## src/rtl/forward_unit_pipelined.sv

```systemverilog
// Forwarding and load-use hazard unit for an ID -> EX -> MEM -> WB pipeline.
// Tracks destinations through EX/MEM/WB and sources through EX; counts load-use stalls.
module forward_unit_pipelined #(
  parameter int REG_W       = 3,
  parameter int NUM_SRC     = 2,
  parameter int ZERO_REG_EN = 1,
  parameter int CNT_W       = 16
) (
  input  logic                     clk,
  input  logic                     reset,
  input  logic                     ext_stall,
  input  logic                     flush,
  input  logic [REG_W-1:0]         id_rd,
  input  logic                     id_we,
  input  logic                     id_load,
  input  logic [NUM_SRC*REG_W-1:0] id_rs,
  input  logic [NUM_SRC-1:0]       id_rs_used,
  output logic [2*NUM_SRC-1:0]     fwd,
  output logic                     load_use_stall,
  output logic [CNT_W-1:0]         stall_count
);

  localparam logic [1:0] FWD_MEM = 2'd0;
  localparam logic [1:0] FWD_WB  = 2'd1;
  localparam logic [1:0] FWD_RF  = 2'd2;

  // EX entry
  logic [REG_W-1:0]         ex_rd;
  logic                     ex_we;
  logic                     ex_load;
  logic [NUM_SRC*REG_W-1:0] ex_rs;
  logic [NUM_SRC-1:0]       ex_used;
  // MEM and WB entries
  logic [REG_W-1:0]         mem_rd;
  logic                     mem_we;
  logic [REG_W-1:0]         wb_rd;
  logic                     wb_we;

  logic [NUM_SRC-1:0]       id_hit;
  logic                     ex_rd_zero;
  logic                     bubble;

  // Forward selects depend only on registered state, never on the id_* inputs.
  for (genvar g = 0; g < NUM_SRC; g++) begin : g_src
    logic [REG_W-1:0] rs;
    logic             live;
    logic             mem_hit;
    logic             wb_hit;

    assign rs      = ex_rs[g*REG_W +: REG_W];
    assign live    = ex_used[g] && !((ZERO_REG_EN != 0) && (rs == '0));
    assign mem_hit = live && mem_we && (mem_rd == rs);
    assign wb_hit  = live && wb_we && (wb_rd == rs);
    assign fwd[2*g +: 2] = mem_hit ? FWD_MEM : (wb_hit ? FWD_WB : FWD_RF);

    assign id_hit[g] = id_rs_used[g] && (id_rs[g*REG_W +: REG_W] == ex_rd);
  end

  assign ex_rd_zero     = (ZERO_REG_EN != 0) && (ex_rd == '0);
  assign load_use_stall = ex_we && ex_load && (|id_hit) && !ex_rd_zero &&
                          !flush && !ext_stall && !reset;
  assign bubble         = flush || load_use_stall;

  always_ff @(posedge clk) begin
    if (reset) begin
      ex_rd       <= '0;
      ex_we       <= 1'b0;
      ex_load     <= 1'b0;
      ex_rs       <= '0;
      ex_used     <= '0;
      mem_rd      <= '0;
      mem_we      <= 1'b0;
      wb_rd       <= '0;
      wb_we       <= 1'b0;
      stall_count <= '0;
    end else if (!ext_stall) begin
      mem_rd <= ex_rd;
      mem_we <= ex_we;
      wb_rd  <= mem_rd;
      wb_we  <= mem_we;
      if (bubble) begin
        ex_rd   <= '0;
        ex_we   <= 1'b0;
        ex_load <= 1'b0;
        ex_rs   <= '0;
        ex_used <= '0;
      end else begin
        ex_rd   <= id_rd;
        ex_we   <= id_we;
        ex_load <= id_load;
        ex_rs   <= id_rs;
        ex_used <= id_rs_used;
      end
      // Saturates at all-ones so a long run never wraps back to a small value.
      if (load_use_stall && (stall_count != '1)) begin
        stall_count <= stall_count + CNT_W'(1);
      end
    end
  end

endmodule
```

## config.mk

```make
export PLATFORM = asap7
export DESIGN_NAME = forward_unit_pipelined
export DESIGN_NICKNAME = d
export VERILOG_FILES = /design/src/rtl/forward_unit_pipelined.sv
export SDC_FILE = /design/constraint.sdc
export NUM_CORES = 1
export LEC_CHECK = 0
export BUFFER_PORTS_ARGS = -buffer_cell BUFx2_ASAP7_75t_R
export CAP_MARGIN = 0
export CORE_ASPECT_RATIO = 1.1
export CORE_MARGIN = 1.2
export CORE_UTILIZATION = 36
export CORNER = BC
export CTS_BUF_LIST = BUFx4_ASAP7_75t_R
export CTS_CLUSTER_DIAMETER = 40
export DETAILED_ROUTE_END_ITERATION = 8
export PLACE_DENSITY = 0.66
export SETUP_SLACK_MARGIN = 20.0
export SLEW_MARGIN = 40
export SYNTH_ARGS = -nofsm -noshare
export SYNTH_HDL_FRONTEND = slang
export SYNTH_SLANG_ARGS = --single-unit
```

## constraint.sdc

```tcl
# times in ps, capacitances in fF
create_clock -name clk -period 207 [get_ports clk]
set_clock_uncertainty 10 [all_clocks]
set_input_delay 10.35 -clock clk [delete_from_list [all_inputs] [get_ports clk]]
set_output_delay 10.35 -clock clk [all_outputs]
set_load 3 [all_outputs]
```

## asap7_excerpts/config.mk

```make
# Some lines of asap7/config.mk
# A value set with ?= is a default, which the design's own settings replace.
export DONT_USE_CELLS          = *x1p*_ASAP7* *xp*_ASAP7*
export DONT_USE_CELLS          += SDF* ICG*
export IO_PLACER_H             ?= M4
export IO_PLACER_V             ?= M5
export MIN_ROUTING_LAYER       ?= M2
export MIN_CLK_ROUTING_LAYER   ?= M4
export MAX_ROUTING_LAYER       ?= M7
```

## asap7_excerpts/tech.lef

```lef
# Some lines of asap7/lef/asap7_tech_1x_201209.lef
LAYER M1
  TYPE ROUTING ;
  DIRECTION VERTICAL ;
  PITCH 0.036 ;
  WIDTH 0.018 ;
END M1
LAYER M2
  TYPE ROUTING ;
  DIRECTION HORIZONTAL ;
  WIDTH 0.018 ;
  PITCH 0.045 0.036 ;
END M2
LAYER M3
  TYPE ROUTING ;
  DIRECTION VERTICAL ;
  PITCH 0.036 ;
  WIDTH 0.018 ;
END M3
LAYER M4
  TYPE ROUTING ;
  DIRECTION HORIZONTAL ;
  PITCH 0.048 ;
  WIDTH 0.024 ;
END M4
LAYER M5
  TYPE ROUTING ;
  DIRECTION VERTICAL ;
  PITCH 0.048 ;
  WIDTH 0.024 ;
END M5
LAYER M6
  TYPE ROUTING ;
  DIRECTION HORIZONTAL ;
  PITCH 0.064 ;
  WIDTH 0.032 ;
END M6
LAYER M7
  TYPE ROUTING ;
  DIRECTION VERTICAL ;
  PITCH 0.064 ;
  WIDTH 0.032 ;
  TYPE ROUTING ;
  DIRECTION VERTICAL ;
END M7
# Some lines of asap7/lef/asap7sc7p5t_28_R_1x_220121a.lef
SITE asap7sc7p5t
  CLASS CORE ;
  SIZE 0.054 BY 0.270 ;
END asap7sc7p5t
```

## asap7_excerpts/setRC.tcl

```tcl
# Some lines of asap7/setRC.tcl
# kohm/um and fF/um, for estimates until the routed wires are extracted.
set_layer_rc -layer M2 -resistance 4.62311E-02 -capacitance 1.84542E-01
set_layer_rc -layer M3 -resistance 3.63251E-02 -capacitance 1.53955E-01
set_layer_rc -layer M4 -resistance 2.03083E-02 -capacitance 1.89434E-01
set_layer_rc -layer M5 -resistance 1.93005E-02 -capacitance 1.71593E-01
set_layer_rc -layer M6 -resistance 1.18619E-02 -capacitance 1.76146E-01
set_layer_rc -layer M7 -resistance 1.25311E-02 -capacitance 1.47030E-01
set_wire_rc -signal -resistance 3.23151E-02 -capacitance 1.73323E-01
set_wire_rc -clock -resistance 5.13971E-02 -capacitance 1.44549E-01
```

## asap7_excerpts/cells.lib

```liberty
/* Parts of the Liberty data used for synthesis and timing (excerpt, values as in the source). It
   holds, for a selection of cell families, the type with the most instances after synthesis (run
   1). Some cells of the worst setup path after synthesis (run 1) are included. Delay tables are
   given for some arcs of that path. Of an arc's conditions, only those that set its delay on the
   path are kept. The other tables are samples, cut to their first index points. All files have the
   units and conditions of the first. Everything else is left out. */
/* asap7/lib/NLDM/asap7sc7p5t_INVBUF_RVT_FF_nldm_220122.lib.gz */
library (asap7sc7p5t_INVBUF_RVT_FF_nldm_211120) {
  delay_model : table_lookup;
  capacitive_load_unit (1,ff);
  leakage_power_unit : "1pW";
  time_unit : "1ps";
  voltage_unit : "1V";
  input_threshold_pct_fall : 50;
  input_threshold_pct_rise : 50;
  nom_temperature : 0;
  nom_voltage : 0.77;
  output_threshold_pct_fall : 50;
  output_threshold_pct_rise : 50;
  slew_lower_threshold_pct_fall : 10;
  slew_lower_threshold_pct_rise : 10;
  slew_upper_threshold_pct_fall : 90;
  slew_upper_threshold_pct_rise : 90;
  operating_conditions (PVT_0P77V_0C) {
    process : 1;
    temperature : 0;
    voltage : 0.77;
  }
  power_lut_template (power_template_7x7_x1) {
    variable_1 : input_transition_time;
    variable_2 : total_output_net_capacitance;
  }
  cell (INVx1_ASAP7_75t_R) {
    area : 0.04374;
    leakage_power () {
      value : 32.6162;
    }
    pin (Y) {
      direction : output;
      function : "!A";
      internal_power () {
        related_pin : "A";
        rise_power (power_template_7x7_x1) {
          index_1 ("5, 10");
          index_2 ("0.72, 1.44, 2.88");
          values ( \
            "0.156114, 0.160783, 0.164614", \
            "0.150311, 0.153121, 0.155965" \
          );
        }
      }
    }
    pin (A) {
      direction : input;
      capacitance : 0.683716;
    }
  }
}
/* asap7/lib/NLDM/asap7sc7p5t_SIMPLE_RVT_FF_nldm_211120.lib.gz */
library (asap7sc7p5t_SIMPLE_RVT_FF_nldm_250407) {
  lu_table_template (delay_template_7x7) {
    variable_1 : input_net_transition;
    variable_2 : total_output_net_capacitance;
  }
  cell (AND2x2_ASAP7_75t_R) {
    area : 0.08748;
    cell_leakage_power : 91.3895;
    leakage_power () {
      value : 91.3895;
    }
    pin (Y) {
      direction : output;
      function : "(A * B)";
    }
    pin (A) {
      direction : input;
      capacitance : 0.565527;
    }
    pin (B) {
      direction : input;
      capacitance : 0.577011;
    }
  }
  cell (OR4x2_ASAP7_75t_R) {
    area : 0.11664;
    pin (Y) {
      direction : output;
      function : "(A) + (B) + (C) + (D)";
      timing () {
        related_pin : "D";
        timing_sense : positive_unate;
        timing_type : combinational;
        cell_fall (delay_template_7x7) {
          index_1 ("5, 10, 20, 40, 80, 160, 320");
          index_2 ("1.44, 2.88, 5.76, 11.52, 23.04, 46.08, 92.16");
          values ( \
            "31.6042, 34.883, 40.1276, 48.715, 63.5289, 91.0191, 144.699", \
            "32.4115, 35.6892, 40.9294, 49.5161, 64.3388, 91.8198, 145.517", \
            "33.878, 37.1541, 42.398, 50.9912, 65.8296, 93.2851, 147.001", \
            "36.5125, 39.7872, 45.0362, 53.6431, 68.4778, 95.9595, 149.639", \
            "40.348, 43.728, 49.1391, 57.9138, 72.9152, 100.441, 154.157", \
            "46.912, 50.4229, 55.989, 64.9699, 80.2001, 108.002, 161.838", \
            "59.0881, 62.8772, 68.7907, 78.2543, 93.878, 121.819, 175.719" \
          );
        }
      }
    }
    pin (A) {
      direction : input;
      capacitance : 0.656953;
    }
    pin (B) {
      direction : input;
      capacitance : 0.61397;
    }
    pin (C) {
      direction : input;
      capacitance : 0.611683;
    }
    pin (D) {
      direction : input;
      capacitance : 0.629715;
    }
  }
  cell (XNOR2x2_ASAP7_75t_R) {
    area : 0.16038;
    pin (Y) {
      direction : output;
      function : "(A * B) + (!A * !B)";
      timing () {
        related_pin : "A";
        timing_sense : negative_unate;
        timing_type : combinational;
        when : "!B";
        cell_fall (delay_template_7x7) {
          index_1 ("5, 10, 20, 40, 80, 160, 320");
          index_2 ("1.44, 2.88, 5.76, 11.52, 23.04, 46.08, 92.16");
          values ( \
            "24.3923, 26.9705, 31.2209, 38.5951, 52.3085, 79.1739, 132.686", \
            "25.8455, 28.4222, 32.6686, 40.0431, 53.757, 80.6334, 134.165", \
            "28.2334, 30.7988, 35.0457, 42.4132, 56.1296, 83.0013, 136.508", \
            "31.4746, 34.0404, 38.2794, 45.6578, 59.3704, 86.2208, 139.728", \
            "35.9253, 38.4857, 42.7374, 50.1081, 63.826, 90.6592, 144.152", \
            "41.8263, 44.3964, 48.6466, 56.0365, 69.7574, 96.5921, 150.071", \
            "49.7777, 52.2602, 56.5202, 63.9578, 77.6851, 104.574, 158.075" \
          );
        }
      }
    }
    pin (A) {
      direction : input;
      capacitance : 1.08224;
    }
    pin (B) {
      direction : input;
      capacitance : 1.01434;
    }
  }
}
/* asap7/lib/NLDM/asap7sc7p5t_SEQ_RVT_FF_nldm_220123.lib */
library (asap7sc7p5t_SEQ_RVT_FF_nldm_220123) {
  power_lut_template (passive_power_template_7x1) {
    variable_1 : input_transition_time;
  }
  cell (DFFHQNx1_ASAP7_75t_R) {
    area : 0.2916;
    leakage_power () {
      value : 150.698;
    }
    pin (QN) {
      direction : output;
      function : "IQN";
    }
    pin (CLK) {
      direction : input;
      capacitance : 0.52201;
      internal_power () {
        when : "(!D * !QN)";
        fall_power (passive_power_template_7x1) {
          index_1 ("5, 10, 20");
          values ( \
            "0.729938, 0.724046, 0.718802" \
          );
        }
      }
    }
    pin (D) {
      direction : input;
      capacitance : 0.62135;
    }
    ff (IQN,IQNN) {
      clocked_on : "CLK";
      next_state : "!D";
    }
  }
}
```

# Use of the excerpt's cells after synthesis (run 1)
synth_cell_usage:
  columns: ["cell", "n", "area_um2"]
  rows:
  - ["INVx1", 40, 1.750]
  - ["DFFHQNx1", 37, 10.789]
  - ["AND2x2", 18, 1.575]
  - ["XNOR2x2", 7, 1.123]
  - ["OR4x2", 5, 0.583]
  - ["other types (24)", 128, 14.084]
  - ["total", 235, 29.904]

# Slew, load and delay along the worst setup path after synthesis (run 1)
# OpenSTA, ideal clock, no wires.
synth_path_start:
  path_type: "register to register"
  launch_clk_at_ps: 0.0
synth_arcs:
  columns: ["cell", "pins", "edge_in_out", "input_slew_ps", "fanout", "output_load_fF", "cell_delay_ps"]
  rows:
  - ["DFFHQNx1", "CLK->QN", "rise->rise", 0.0, 4, 3.45, 42.8]
  - ["XNOR2x2", "A->Y", "rise->fall", 29.1, 1, 0.63, 28.3]
  - ["OR4x1", "D->Y", "fall->fall", 6.9, 3, 2.05, 30.7]
  - ["AO221x2", "A2->Y", "fall->fall", 16.7, 5, 3.79, 32.4]
  - ["BUFx6f", "A->Y", "fall->fall", 16.4, 10, 9.40, 18.7]
  - ["OR4x2", "D->Y", "fall->fall", 11.6, 1, 2.22, 34.4]
  - ["NAND2x2", "B->Y", "fall->rise", 14.2, 1, 0.62, 7.5]
synth_path_end:
  arrival_ps: 194.7
  t_required_ps: 181.6
  slack_ps: -13.1

==> results of run 1 <==
[flip-flops by register name (all words and copies together), names as in the netlist, 2 cells and up]
signal and cells:
mem_rd 3, ex_rd 3, wb_rd 3, stall_count 16, ex_rs 6, ex_used 2
[through the flow]
stage / setup WS, ps / cell area, sq um / setup TNS, ps / util [%] / std cells
2_1_floorplan: -9.511 / 30.08 / -29.01 / - / 235
3_3_place_gp: -7.043 / 36.70 / -47.72 / 46.27 / 363
3_5_place_dp: -9.714 / 36.70 / -99.58 / 46.27 / 363
4_1_cts: -15.18 / 39.83 / -239.0 / 50.22 / 398
5_1_grt: -19.87 / 40.26 / -369.1 / 50.75 / 402
6_report: -14.74 / 40.26 / -235.9 / 50.75 / 402
[layout make-up]
type / instances / area share, %
timing repair buffer: 102 / 21.22
inverter: 40 / 4.419
clock inverter: 2 / 0.2897
tap: 68 / 4.926
sequential: 37 / 26.84
clock buffer: 6 / 1.521
multi-input combinational: 147 / 40.78
[power by group]
group	switching, mW	leakage (nW)	internal (mW)
combinational	0.0268	23.1	0.0481
clock	0.0918	0.522	0.0724
sequential	0.00863	6.11	0.277
[worst register-to-register path: stages (launching register included)]
cell	delay [ps]
DFFHQNx1	46
XNOR2x2	28
OR4x1	29
BUFx3	15
AO21x2	20
BUFx3	17
BUFx6f	16
AO32x1	24
AND2x2	14
[routing by layer]
| layer | vias up | track usage, % |
|---|---|---|
| M7 | - | 0 |
| M6 | 0 | 0 |
| M5 | 0 | 2.117 |
| M4 | 28 | 2.177 |
| M3 | 96 | 12.37 |
| M2 | 1231 | 11.45 |
| M1 | 1003 | - |
[cell usage in the layout (no fill, tap or decap), types with 2 or more instances in the layout]
master and instances:
OR2x2 7, AO21x1 3, BUFx6f 7, NAND2x2 2
OR4x1 7, OR4x2 5, BUFx3 41, NOR2x1 7
XNOR2x2 7, OAI21x1 11, NAND2x1 9, DFFHQNx1 36
BUFx2 54, XOR2x2 12, AOI21x1 3, AND2x2 18
OA211x2 12, INVx1 39, AO21x2 2, OR3x1 5
AND3x1 9, OR5x1 7, OR3x2 3, AO32x1 13
INVx2 2, BUFx4 6
[repair_timing]
action | in CTS | in global routing
endpoints found under the setup margin | 34 | 34
pin swaps | 11 | 7
gates resized for setup | 11 | 1
hold buffers | 22 | 0
setup buffers | 5 | 4
endpoints found under the hold margin | 18 | 0
[kinds of logic after synthesis]
group                  Yosys count  synth area share, %
buffers and inverters           51                9.069
AND/OR/NAND/NOR                 80                25.60
flip-flops                      37                36.08
XOR/XNOR                        19                10.19
AO/OA/AOI/OAI                   48                19.06
[how the worst min path moves through the flow]
stage	from	end	slack, ps	depth (start not counted)
2_1_floorplan	reset	stall_count[15]	8	2
3_5_place_dp	reset	stall_count[15]	29	3
6_report	id_rs[5]	ex_rs[5]	2	4
4_1_cts	id_rs[1]	ex_rs[1]	0.7	4
5_1_grt	id_rs[2]	ex_rs[2]	0.9	4
3_3_place_gp	reset	stall_count[15]	28	3
[Yosys cell counts (all sizes together)]
| cell | number |
|---|---|
| OAI21 | 11 |
| AOI221 | 1 |
| NOR2 | 7 |
| OA21 | 1 |
| OA211 | 12 |
| OR5 | 7 |
| OR2 | 7 |
| BUF | 11 |
| OR3 | 9 |
| DFFHQN | 37 |
| AO32 | 13 |
| NAND2 | 11 |
| XNOR2 | 7 |
| AO21 | 5 |
| AND2 | 18 |
| AOI21 | 3 |
| INV | 40 |
| AO221 | 1 |
| XOR2 | 12 |
| AND3 | 9 |
| AO31 | 1 |
| OR4 | 12 |
==> results.json, run 1 <==
{
  "drtAntennaViolNets": 0,
  "worstMarginPinSlew_ps": 57.01,
  "chipWidth_microns": 11.09,
  "h-tree-depth": 2,
  "setup_ws_ps": -14.74,
  "gp_congestion": 0.5251,
  "critPathArrivalTime_ps": 201,
  "clkSlewWorstSetupHoldPaths_ps": 17,
  "grt_use_total_pct": 5.796,
  "max_stage_delay_ps": 46,
  "overflow": 0,
  "worstHoldPathType": "input pin to flop",
  "nFillCells": 423,
  "status": "finished, violations left",
  "worstSetupPathType": "flop to output pin",
  "postSynthCellCount": 235,
  "hold_viol": 0,
  "cap_violations": 0,
  "cp-end-kind": "output pin",
  "crit_path_start_kind": "flop",
  "path_buf_inv": 3,
  "worstPathCellList": "XNOR2x2 > OR4x1 > BUFx3 > AO21x2 > INVx3 > BUFx6f",
  "drc": 0,
  "io-pin-count": 38,
  "ys_ff_latch": 37,
  "slew_violations": 0,
  "powerDensity_mw_per_mm2": 13030,
  "dieArea_sq_um": 132.6,
  "worst_hold_slack_ps": 1.951,
  "power_mw": 0.5246,
  "clock_sinks": 37,
  "r2r_start": "ex_rd[0]",
  "r2r_slack_ps": -14,
  "vias": 2358,
  "yosys.area.top_type": "DFFHQNx1",
  "cts_made_buffers": 5,
  "cts_tree": "built",
  "post-route-min-period_ps": 221.7,
  "cp_top_family": "flip-flops",
  "critical_path_cell_count": 6,
  "avgSynthCellArea_sq_um": 0.1273,
  "violations": "negative setup slack",
  "worstPathMaxFanout": 3,
  "routedWlPerCell_microns": 1.488,
  "cp-startpoint": "ex_rd[0]",
  "maxUsedRoutingLayer": "M5",
  "die_y_microns": 11.96,
  "drive_gt1_share_pct": 55.09,
  "synthTopCellsByArea": "DFFHQNx1, XOR2x2, INVx1",
  "io_buffers": 37,
  "synth_nets": 252,
  "relSlewSlack_pct": 82.18,
  "vdd_drop_max_v": 0.002673,
  "grt_pass1_wl_microns": 1000,
  "wl_microns": 598,
  "dp_hpwl_microns": 459.7,
  "regToRegEndpoint": "ex_rd[1]",
  "dr.pass1.iters": 4,
  "core_sq_um": 79.32,
  "clkLatencyLatePin_ps": 42,
  "fin_crit_sh_pct": 107.1,
  "grt_max_degree": 31,
  "rows": 34,
  "vias_per_cell": 5.866,
  "endpoint": "load_use_stall",
  "nNetsFinal": 350,
  "grt_pass1_vias": 2367,
  "synth_top_area_share_pct": 36.08,
  "route.m3.wl_microns": 305,
  "reg2regPathDepth": 8,
  "rsz0062_at_grt": "yes",
  "m4WireLength_microns": 39,
  "cts_buffer_depth": 2,
  "start_util_pct": 37.70,
  "drtIter0Drc": 35,
  "p_leak_nw": 29.73,
  "synthesis.area_sq_um": 29.90,
  "yosysUniqueCellTypes": 29,
  "area_growth_pct": 34.62,
  "yosysSeqAreaShare_pct": 36.08,
  "drt-m2-wl_microns": 226,
  "multi_input_area_sq_um": 16.42,
  "cp.required_ps": 187,
  "cts-root-buf": "BUFx4",
  "regArea_sq_um": 10.80,
  "slowest_stage": "DFFHQNx1",
  "ys_warn_count": 1,
  "setup_viol": 28,
  "n_antenna_cell": 0,
  "max_freq_mhz": 4510
}
Power figures use the tool's default switching activity.
==> inputs of run 2 (changes only) <==
--- a/config.mk
+++ b/config.mk
@@ -12,7 +12,6 @@
 export CORE_UTILIZATION = 36
 export CORNER = BC
 export CTS_BUF_LIST = BUFx4_ASAP7_75t_R
-export CTS_CLUSTER_DIAMETER = 40
 export DETAILED_ROUTE_END_ITERATION = 8
 export PLACE_DENSITY = 0.66
 export SETUP_SLACK_MARGIN = 20.0
==> constraint.sdc (replaced) <==
# times in ps, capacitances in fF
create_clock -name clk -period 207 [get_ports clk]
set_clock_uncertainty 10 [all_clocks]
set_input_delay 41.4 -clock clk [delete_from_list [all_inputs] [get_ports clk]]
set_output_delay 41.4 -clock clk [all_outputs]
set_load 3 [all_outputs]
==> run 2 against run 1 <==
  * The flow still finishes with violations (negative setup slack)
  * Core utilization is 1.0 points lower
  * Design area is 2.0% lower
  * Combinational power decreased by 11%
  * Clock power is 7% lower
  * Largest power group unchanged
==> results.json, run 2 (synthesis gave the netlist of run 1 again) <==
{
  "status": "finished, violations left",
  "violations": "negative setup slack",
  "min_from": "reset",
  "worst_hold_slack_ps": 15.32,
  "rsz0062_at_grt": "yes",
  "nFillCells": 386,
  "worstMarginPinSlew_ps": 56.73,
  "chipWidth_microns": 11.09,
  "route.m3.wl_microns": 292,
  "maxUsedRoutingLayer": "M5",
  "cts-root-buf": "BUFx4",
  "final_common_cell": "BUFx3",
  "relSlewSlack_pct": 82.27,
  "min_delay_path_depth": 3,
  "vdd_drop_max_v": 0.003592,
  "r2r_start": "ex_rd[1]",
  "r2r_slack_ps": -16,
  "cp.required_ps": 156,
  "io_buffers": 37,
  "wl_microns": 588,
  "vias_per_cell": 5.969,
  "start_util_pct": 37.70,
  "grt_use_total_pct": 5.509,
  "gp_congestion": 0.5030,
  "setup_viol": 33,
  "grt_pass1_vias": 2236,
  "cts_tree": "built",
  "routedWlPerCell_microns": 1.523,
  "worstPathCellList": "XNOR2x2 > OR4x1 > AO21x2 > INVx3 > BUFx6f",
  "pre_cts_ws_ps": -18.56,
  "area_growth_pct": 31.93,
  "rows": 34,
  "reg_top3": "stall_count: 16 flops, ex_rs: 6 flops",
  "nNetsFinal": 335,
  "drtIter0Drc": 67,
  "clkLatencyLatePin_ps": 41,
  "path_buf_inv": 2,
  "dieArea_sq_um": 132.6,
  "slowest_stage": "DFFHQNx1",
  "power_mw": 0.5048,
  "post-route-min-period_ps": 244.1,
  "overflow": 0,
  "io-pin-count": 38,
  "worstHoldPathType": "input pin to flop",
  "drc": 0,
  "p_leak_nw": 30.35,
  "grt_pass1_wl_microns": 951,
  "max_stage_delay_ps": 48,
  "critPathArrivalTime_ps": 193,
  "n_antenna_cell": 0,
  "clkSlewWorstSetupHoldPaths_ps": 17,
  "die_y_microns": 11.96,
  "crit_path_start_kind": "flop",
  "core_sq_um": 79.32,
  "multi_input_area_sq_um": 16.42,
  "drive_gt1_share_pct": 52.52,
  "largest_register_ff_count": 16,
  "regToRegEndpoint": "stall_count[8]",
  "largest-register": "stall_count",
  "holdPathEnd": "stall_count[15]",
  "dr.pass1.iters": 3,
  "cts_made_buffers": 5,
  "fin_crit_sh_pct": 117.9,
  "drtAntennaViolNets": 0,
  "grt_max_degree": 31,
  "hold_viol": 0,
  "cp_top_family": "flip-flops",
  "fin_area_sq_um": 39.45,
  "slew_violations": 0,
  "reg2regPathDepth": 8,
  "worstSetupPathType": "flop to output pin",
  "powerDensity_mw_per_mm2": 12790,
  "cap_violations": 0,
  "setup_ws_ps": -37.09,
  "cts_buffer_depth": 2,
  "place_area_sq_um": 36.81,
  "m4WireLength_microns": 43,
  "worstPathMaxFanout": 3,
  "cp-end-kind": "output pin",
  "vias": 2304,
  "regArea_sq_um": 10.79,
  "drt-m2-wl_microns": 221,
  "h-tree-depth": 2,
  "dp_hpwl_microns": 454.8,
  "max_freq_mhz": 4097,
  "final_cell_mix": "BUFx3, INVx1, DFFHQNx1",
  "clock_sinks": 37
}
[run 2: metal layers]
metal  vias to the layer above  track usage (%)
M4                          26            2.116
M7                           -                0
M3                         103            11.59
M2                        1203            10.96
M1                         972                -
M5                           0            2.085
M6                           0                0
[run 2: worst max-delay path by stage]
| stage | slack, ps | end | startpoint | cells after the start |
|---|---|---|---|---|
| floorplan | -10 | stall_count[3] | ex_rd[1] | 6 |
| global placement | -17 | stall_count[11] | id_rs[1] | 7 |
| detailed placement | -19 | stall_count[11] | id_rs[1] | 7 |
| CTS | -40 | load_use_stall | ex_rd[1] | 5 |
| global route | -43 | load_use_stall | ex_rd[2] | 5 |
| finish | -37 | load_use_stall | ex_rd[1] | 5 |
[run 2: metrics by stage]
step	utilization, %	TNS [ps]	cells
after floorplan	-	-29.01	235
final	49.74	-453.8	386
after CTS	48.57	-343.8	379
after detailed placement	46.42	-252.8	365
after global placement	46.42	-220.0	365
after global routing	49.74	-609.3	386
[run 2: power by group]
part | internal [mW] | leakage (nW) | total, mW | switching (mW)
clock network | 0.0622 | 0.462 | 0.153 | 0.0904
registers | 0.277 | 6.06 | 0.285 | 0.00855
logic | 0.0423 | 23.8 | 0.0670 | 0.0246
[run 2: final cells by class]
cell class	instances	share of cell area, %
Timing Repair Buffer	87	19.88
Tap cell	68	5.026
Multi-Input combinational cell	147	41.61
Clock buffer	5	1.293
Sequential cell	37	27.35
Clock inverter	2	0.3326
Inverter	40	4.508
[run 2: tightest hold or removal path: cells and delay by family]
kind | cells | cell delay, ps
buffers and inverters | 2 | 29
AOI/OAI and AO/OA | 1 | 7
[run 2: what timing repair did]
item / CTS / global route
pin swaps: 11 / 12
gates cloned: 0 / 1
setup endpoints to repair: 34 / 34
resized for setup: 14 / 8
setup buffers: 7 / 6
hold buffers: 0 / 0
